## src/rtl/development_stage_sequencer_if.sv

```systemverilog
// Regulator <-> development stage sequencer bundle: request strobes toward the
// sequencer, stage/progress status back to the regulator and display logic.
interface development_stage_sequencer_if #(
  parameter int STAGE_W = 3,
  parameter int PROG_W  = 8
);
  logic               tick;
  logic               inc;
  logic               dec;
  logic               fast;
  logic               setval;
  logic [STAGE_W-1:0] set_stage;
  logic [STAGE_W-1:0] stage;
  logic [PROG_W-1:0]  progress;
  logic               stage_up;
  logic               stage_down;
  logic [1:0]         seq_state;

  modport master (
    output tick, inc, dec, fast, setval, set_stage,
    input  stage, progress, stage_up, stage_down, seq_state
  );

  modport slave (
    input  tick, inc, dec, fast, setval, set_stage,
    output stage, progress, stage_up, stage_down, seq_state
  );
endinterface

```

## src/rtl/development_stage_sequencer.sv

```systemverilog
// Mimosa development stage sequencer: tick-sampled credits/debits move the stage up/down.
// Optional macro DEV_STAGE_SEQ_COOLDOWN_EN adds post-stage-up regression immunity (COOLDOWN).
module development_stage_sequencer #(
  parameter int STAGE_W        = 3,
  parameter int NUM_STAGES     = 6,
  parameter int PROG_W         = 8,
  parameter int BASE_THRESH    = 16,
  parameter int SLOW_DIV       = 4,
  parameter int DEC_DIV        = 8,
  parameter int COOLDOWN_TICKS = 32
) (
  input  logic                         clk,
  input  logic                         rst,
  development_stage_sequencer_if.slave bus
);

  localparam int WIDE_W = PROG_W + STAGE_W;
  localparam int SLOW_W = (SLOW_DIV > 1) ? $clog2(SLOW_DIV) : 1;
  localparam int DEC_W  = (DEC_DIV > 1) ? $clog2(DEC_DIV) : 1;
  localparam logic [STAGE_W-1:0] TOP_STAGE = STAGE_W'(NUM_STAGES - 1);
  localparam logic [SLOW_W-1:0]  SLOW_LAST = SLOW_W'(SLOW_DIV - 1);
  localparam logic [DEC_W-1:0]   DEC_LAST  = DEC_W'(DEC_DIV - 1);

  if (NUM_STAGES < 2 || NUM_STAGES > 2**STAGE_W || COOLDOWN_TICKS < 1 ||
      BASE_THRESH * (NUM_STAGES - 1) >= 2**PROG_W) begin : g_bad_params
    $error("development_stage_sequencer: inconsistent parameters");
  end

  typedef enum logic [1:0] {
    NORMAL   = 2'd0,
    COOLDOWN = 2'd1,
    MATURE   = 2'd2
  } seq_state_t;

`ifdef DEV_STAGE_SEQ_COOLDOWN_EN
  localparam int COOL_W = (COOLDOWN_TICKS > 1) ? $clog2(COOLDOWN_TICKS) : 1;
  localparam logic [COOL_W-1:0] COOL_LAST = COOL_W'(COOLDOWN_TICKS - 1);
  localparam seq_state_t POST_UP_STATE = COOLDOWN;
  logic [COOL_W-1:0] cool_cnt_q;
`else
  localparam seq_state_t POST_UP_STATE = NORMAL;
`endif

  seq_state_t         state_q;
  logic [STAGE_W-1:0] stage_q;
  logic [PROG_W-1:0]  progress_q;
  logic               stage_up_q;
  logic               stage_down_q;
  logic [SLOW_W-1:0]  slow_cnt_q;
  logic [DEC_W-1:0]   dec_cnt_q;

  // Threshold to leave stage s, evaluated wide enough that it can never wrap.
  function automatic logic [WIDE_W-1:0] thresh_of(input logic [STAGE_W-1:0] s);
    return WIDE_W'(BASE_THRESH) * (WIDE_W'(s) + WIDE_W'(1));
  endfunction

  logic               inc_eff;
  logic               dec_eff;
  logic               slow_hit;
  logic               dec_hit;
  logic               credit;
  logic               debit;
  logic               reach;
  logic [SLOW_W-1:0]  slow_nxt;
  logic [DEC_W-1:0]   dec_nxt;
  logic [WIDE_W-1:0]  half_below;
  logic [STAGE_W-1:0] stage_inc;
  logic [STAGE_W-1:0] set_clamped;

  always_comb begin
    // NOTE: every variable gets a default before any branch so no latch is inferred.
    slow_nxt = '0;
    dec_nxt  = '0;

    // MATURE ignores inc and COOLDOWN ignores dec; an ignored request acts as if low.
    inc_eff  = bus.inc & (state_q != MATURE);
    dec_eff  = bus.dec & (state_q != COOLDOWN);
    slow_hit = (slow_cnt_q == SLOW_LAST);
    dec_hit  = (dec_cnt_q == DEC_LAST);
    credit   = inc_eff & ~dec_eff & (bus.fast | slow_hit);
    debit    = dec_eff & ~inc_eff & dec_hit;

    if (inc_eff && dec_eff) begin
      slow_nxt = slow_cnt_q;
      dec_nxt  = dec_cnt_q;
    end else begin
      if (inc_eff && !bus.fast) slow_nxt = slow_hit ? '0 : slow_cnt_q + SLOW_W'(1);
      if (dec_eff)              dec_nxt  = dec_hit  ? '0 : dec_cnt_q + DEC_W'(1);
    end

    reach       = (WIDE_W'(progress_q) + WIDE_W'(1)) >= thresh_of(stage_q);
    half_below  = thresh_of(stage_q - STAGE_W'(1)) >> 1;
    stage_inc   = stage_q + STAGE_W'(1);
    set_clamped = (bus.set_stage > TOP_STAGE) ? TOP_STAGE : bus.set_stage;
  end

  always_ff @(posedge clk or posedge rst) begin
    if (rst) begin
      state_q      <= NORMAL;
      stage_q      <= '0;
      progress_q   <= '0;
      stage_up_q   <= 1'b0;
      stage_down_q <= 1'b0;
      slow_cnt_q   <= '0;
      dec_cnt_q    <= '0;
`ifdef DEV_STAGE_SEQ_COOLDOWN_EN
      cool_cnt_q   <= '0;
`endif
    end else begin
      // NOTE: non-blocking assignments only, so later defaults-then-overrides stay race free.
      stage_up_q   <= 1'b0;
      stage_down_q <= 1'b0;
      if (bus.setval) begin
        stage_q    <= set_clamped;
        progress_q <= '0;
        slow_cnt_q <= '0;
        dec_cnt_q  <= '0;
        state_q    <= (set_clamped == TOP_STAGE) ? MATURE : NORMAL;
`ifdef DEV_STAGE_SEQ_COOLDOWN_EN
        cool_cnt_q <= '0;
`endif
      end else if (bus.tick) begin
        slow_cnt_q <= slow_nxt;
        dec_cnt_q  <= dec_nxt;
        if (credit && reach) begin
          stage_q    <= stage_inc;
          progress_q <= '0;
          stage_up_q <= 1'b1;
          state_q    <= (stage_inc == TOP_STAGE) ? MATURE : POST_UP_STATE;
`ifdef DEV_STAGE_SEQ_COOLDOWN_EN
          cool_cnt_q <= '0;
`endif
        end else begin
          if (credit) begin
            progress_q <= progress_q + PROG_W'(1);
          end else if (debit) begin
            if (progress_q != '0) begin
              progress_q <= progress_q - PROG_W'(1);
            end else if (stage_q != '0) begin
              stage_q      <= stage_q - STAGE_W'(1);
              progress_q   <= PROG_W'(half_below);
              stage_down_q <= 1'b1;
              state_q      <= NORMAL;
            end
          end
`ifdef DEV_STAGE_SEQ_COOLDOWN_EN
          if (state_q == COOLDOWN) begin
            if (cool_cnt_q == COOL_LAST) begin
              cool_cnt_q <= '0;
              state_q    <= NORMAL;
            end else begin
              cool_cnt_q <= cool_cnt_q + COOL_W'(1);
            end
          end
`endif
        end
      end
    end
  end

  assign bus.stage      = stage_q;
  assign bus.progress   = progress_q;
  assign bus.stage_up   = stage_up_q;
  assign bus.stage_down = stage_down_q;
  assign bus.seq_state  = state_q;

endmodule
```

## src/flat_wrapper.sv

```systemverilog
// flat-port wrapper written by rule: the top's interface ports become plain ports
module development_stage_sequencer_flat 
#(
  parameter int STAGE_W        = 3,
  parameter int NUM_STAGES     = 6,
  parameter int PROG_W         = 8,
  parameter int BASE_THRESH    = 16,
  parameter int SLOW_DIV       = 4,
  parameter int DEC_DIV        = 8,
  parameter int COOLDOWN_TICKS = 32
)
  (clk, rst, bus_tick, bus_inc, bus_dec, bus_fast, bus_setval, bus_set_stage, bus_stage, bus_progress, bus_stage_up, bus_stage_down, bus_seq_state);
  development_stage_sequencer_if #(.STAGE_W(STAGE_W), .PROG_W(PROG_W)) bus_i ();
  input  logic clk;
  input  logic rst;
  input wire logic [$bits(bus_i.tick)-1:0] bus_tick;
  input wire logic [$bits(bus_i.inc)-1:0] bus_inc;
  input wire logic [$bits(bus_i.dec)-1:0] bus_dec;
  input wire logic [$bits(bus_i.fast)-1:0] bus_fast;
  input wire logic [$bits(bus_i.setval)-1:0] bus_setval;
  input wire logic [$bits(bus_i.set_stage)-1:0] bus_set_stage;
  output wire logic [$bits(bus_i.stage)-1:0] bus_stage;
  output wire logic [$bits(bus_i.progress)-1:0] bus_progress;
  output wire logic [$bits(bus_i.stage_up)-1:0] bus_stage_up;
  output wire logic [$bits(bus_i.stage_down)-1:0] bus_stage_down;
  output wire logic [$bits(bus_i.seq_state)-1:0] bus_seq_state;
  assign bus_i.tick = bus_tick;
  assign bus_i.inc = bus_inc;
  assign bus_i.dec = bus_dec;
  assign bus_i.fast = bus_fast;
  assign bus_i.setval = bus_setval;
  assign bus_i.set_stage = bus_set_stage;
  assign bus_stage = bus_i.stage;
  assign bus_progress = bus_i.progress;
  assign bus_stage_up = bus_i.stage_up;
  assign bus_stage_down = bus_i.stage_down;
  assign bus_seq_state = bus_i.seq_state;
  development_stage_sequencer #(.STAGE_W(STAGE_W), .NUM_STAGES(NUM_STAGES), .PROG_W(PROG_W), .BASE_THRESH(BASE_THRESH), .SLOW_DIV(SLOW_DIV), .DEC_DIV(DEC_DIV), .COOLDOWN_TICKS(COOLDOWN_TICKS)) u_core (.clk(clk), .rst(rst), .bus(bus_i));
endmodule
```

## config.mk

```make
export PLATFORM = ihp-sg13g2
export DESIGN_NAME = development_stage_sequencer_flat
export DESIGN_NICKNAME = d
export VERILOG_FILES = /design/src/rtl/development_stage_sequencer_if.sv /design/src/rtl/development_stage_sequencer.sv /design/src/flat_wrapper.sv
export SDC_FILE = /design/constraint.sdc
export NUM_CORES = 1
export LEC_CHECK = 0
export ABC_CLOCK_PERIOD_IN_PS = 1950
export BUFFER_PORTS_ARGS = -buffer_cell sg13g2_buf_2
export CAP_MARGIN = 10
export CORE_MARGIN = 25
export CORE_UTILIZATION = 50
export CTS_CLUSTER_SIZE = 7
export DETAILED_ROUTE_END_ITERATION = 7
export PLACE_DENSITY = 0.77
export SLEW_MARGIN = 20
export SYNTH_ARGS = -nofsm -noshare
export SYNTH_HDL_FRONTEND = slang
export SYNTH_SLANG_ARGS = --single-unit
export TNS_END_PERCENT = 5
```

## constraint.sdc

```tcl
create_clock -name clk -period 1.95 [get_ports clk]
set_input_delay 0.0975 -clock clk [delete_from_list [all_inputs] [get_ports clk]]
set_output_delay 0.0975 -clock clk [all_outputs]
set_load 0.02 [all_outputs]
```

==> reports/qor.csv <==
stage,metric,value,unit
synthesis,Yosys reg bits,19,
setup_path,CP Data Arrival Time,1810,ps
synthesis,Syn Std Cell Area,2920,um^2
timing,Setup Skew,4.87,ps
die,Die W,126,um
synthesis,post-synthesis simple-gate area fraction,33.6,%
timing,max-fanout violation count,0,
die,Initial Util,53.6,%
place,hpwl dp,4.23,mm
place,Placed Area,2980,um^2
route,# DRC,0,
synthesis,synthesized area per cell,13.8,um^2
power_and_ir_drop,Pwr Density,275,nW/um^2
clocking,CTS tree,done,
power_and_ir_drop,VDD IR-drop max,2.86,mV
timing,Final Hold Fails,0,
synthesis,main combinational cell family by area after synthesis,simple AND/OR/NAND/NOR gates,
clocking,Clock transition at path regs,40,ps
synthesis,syn nets,222,
grt,GRT Resource Usage Total,4.90,%
clocking,number of CTS-inserted buffers,5,
route,detail-routed via count per cell,6.33,
setup_path,CP Data Required Time,2020,ps
route,post-DR wirelength/cell,22.4,um
setup_path,nature of the critical path endpoint,flop,
synthesis,Synth Flop Type,dfrbpq_1,
die,core area,5450,um^2
setup_path,CP cell instances,nand4_1 -> nor3_2 -> mux2_1 -> and4_1 -> a21o_1 -> or3_1 -> o21ai_1 -> a21o_1,
clocking,cts hold-fix bufs,0,
cells_and_area,fill cell count,344,
setup_path,WS Path Type,flop to flop,
clocking,worst-skew pair later-pin latency,190,ps
die,n_taps,0,
clocking,root buf cell,buf_4,
power_and_ir_drop,Lkg Pwr,156,nW
place,I/O Buffers,23,
setup_path,critical path's largest stage delay,260,ps
cells_and_area,nets@finish,254,
clocking,CTS max path bufs,2,
timing,setup TNS,0,ps
place,routability cong.,0.486,
timing,Final setup viols,0,
clocking,CTS H-tree depth,2,
clocking,"Setup Fix Bufs, Post-CTS",0,
synthesis,compound-cell area share of the yosys netlist,17.6,%
route,DRT Wirelength,5.44,mm
route,drt first pass iters,4,
clocking,cts repair resizes,0,
synthesis,post-synthesis mux area share,1.86,%
synthesis,Synth cell types,34,
die,die height,126,um
grt,total congestion overflow,0,
timing,period utilization,89.2,%
timing,normalized max-slew margin,88.5,%
timing,Final Critical Period,1740,ps
cells_and_area,design area,3050,um^2
grt,vias in the first global route,1488,
min_path,HP Class,input pin to flop,
cells_and_area,# diodes,0,
die,row cnt,19,
cells_and_area,fraction of layout cells with a size suffix above 1,14.4,%
route,initial detailed-routing violation count,117,
cells_and_area,synth-to-layout area growth,4.60,%
die,die area,16000,um^2
timing,"Slew Viols, Final",0,
synthesis,Ys Warns,1,
grt,first-pass GRT wire length,9.01,mm
route,Routed Antenna Nets,0,
setup_path,CP max FO,7,
synthesis,XOR/XNOR Fraction of Synth Area,2.98,%
setup_path,Startpoint Class,flop,
job,max_cap viols,0,
clocking,total clock sinks,19,
status,outcome,"finished, final reports clean",
grt,initial antenna violation count,0,
setup_path,most used cell along the critical path,a21o_1,
setup_path,slowest stage cell on the critical path,or3_1,
route,vias,1537,
synthesis,Mapped Cells,212,
timing,worst-margin pin slew,288,ps
timing,unrepaired setup endpoints after global routing,false,
grt,largest net degree at the start of global routing,9,
synthesis,register area share after synthesis,31.9,%
die,# IOs,25,
timing,Max Clock Freq,575,MHz
==> final timing paths <==
path | start | end | slack, ps | cells past startpoint
setup / recovery | u_core.bus.progress[3]$_DFFE_PP0P_ | u_core.bus.progress[5]$_DFFE_PP0P_ | 210 | 8
min in group asynchronous | rst | u_core.dec_cnt_q[1]$_DFFE_PP0P_ | 290 | 2
setup reg to reg | u_core.bus.progress[3]$_DFFE_PP0P_ | u_core.bus.progress[5]$_DFFE_PP0P_ | 210 | 8
hold reg to reg | u_core.dec_cnt_q[2]$_DFFE_PP0P_ | u_core.dec_cnt_q[2]$_DFFE_PP0P_ | 320 | 2
hold / removal | bus_setval | u_core.bus.progress[3]$_DFFE_PP0P_ | 60 | 2
max in group asynchronous | rst | u_core.bus.stage_down$_DFF_PP0_ | 1390 | 3
==> power by group <==
part / switching, W / internal [W] / total [W]
clock network: 0.0000867 / 0.0000957 / 0.000183
logic: 0.0000645 / 0.0000453 / 0.000110
registers: 0.0000102 / 0.000537 / 0.000547
total: 0.000161 / 0.000678 / 0.000839
==> state kept, by name, summed over array words and instances (netlist names) <==
signal and cells:
u_core.bus.stage 3, u_core.slow_cnt_q 2, u_core.dec_cnt_q 3, u_core.bus.seq_state 1, u_core.bus.stage_up 1, u_core.bus.progress 8
u_core.bus.stage_down 1
==> worst max-delay path: cells and delay by family, from the launching register on <==
kind               cells  cell delay [ps]
muxes                  1              200
DFF                    1              250
AOI/OAI and AO/OA      3              430
and+or+nand+nor        4              750
==> kinds of logic (layout without fill, tap and decap cells) <==
| group | Yosys count | in the layout |
|---|---|---|
| buffers and inverters | 26 | 57 |
| other | 1 | 1 |
| AND/OR/NAND/NOR | 105 | 105 |
| AO/OA/AOI/OAI | 52 | 52 |
| flip-flops | 19 | 19 |
| XOR/XNOR | 6 | 6 |
| multiplexers | 3 | 3 |
==> cells in the final DEF (no fill, tap or decap), drive strengths merged <==
| master | Yosys | final |
|---|---|---|
| buf | 18 | 48 |
| o21ai | 25 | 25 |
| nand2 | 20 | 20 |
| dfrbpq | 19 | 19 |
| nor2 | 18 | 18 |
| nor3 | 16 | 16 |
| a21oi | 13 | 13 |
| nor4 | 11 | 11 |
| inv | 8 | 9 |
| nor2b | 8 | 8 |
| nand2b | 7 | 7 |
| a22oi | 6 | 6 |
| a21o | 6 | 6 |
| and2 | 6 | 6 |
| xnor2 | 5 | 5 |
| nand3 | 4 | 4 |
| or3 | 4 | 4 |
| nand4 | 3 | 3 |
| mux2 | 3 | 3 |
| and4 | 3 | 3 |
| a221oi | 2 | 2 |
| or2 | 2 | 2 |
| and3 | 2 | 2 |
| xor2 | 1 | 1 |
| nand3b | 1 | 1 |
| tielo | 1 | 1 |
==> area by class of cell <==
cell class	instances	area, um^2	area share [%]
multi-input cells	166	1640	53.6
flip-flops and latches	19	931	30.5
tie cells	1	7.26	0.238
inverters	8	45.4	1.49
clock inverters	1	5.44	0.178
clock buffers	5	72.6	2.38
repair buffers	43	356	11.6
==> metrics by stage <==
stage	hold slack [ps]	util, %	total power (W)	std cells	worst slack [ps]
4_1_cts	55.3	56.1	0.000846	243	226
3_5_place_dp	247	54.6	0.000662	237	224
5_1_grt	59.7	56.1	0.000878	243	58.4
6_report	59.2	56.1	0.000839	243	210
3_3_place_gp	257	54.6	0.000662	237	285
2_1_floorplan	197	-	0.000637	212	255
==> routing by layer <==
metal	wire [um]	GRT usage, %
Metal5	0	0
Metal3	2160	6.74
Metal4	155	0
Metal2	3130	13.7
==> Yosys cell counts (4+ instances only) <==
cell | instances | area (um^2)
nor2b_1 | 8 | 72.6
buf_8 | 8 | 189
nand2b_1 | 7 | 63.5
nor2_1 | 18 | 131
xnor2_1 | 5 | 72.6
o21ai_1 | 25 | 227
buf_1 | 4 | 29.0
a22oi_1 | 6 | 65.1
buf_4 | 5 | 72.6
a21oi_1 | 13 | 118
dfrbpq_1 | 19 | 931
and2_1 | 6 | 54.4
inv_1 | 7 | 38.1
nor4_1 | 10 | 109
a21o_1 | 6 | 76.2
nand2_1 | 20 | 145
nor3_1 | 14 | 127
nand3_1 | 4 | 36.3
No activity file was read; power rests on OpenSTA's default activity.
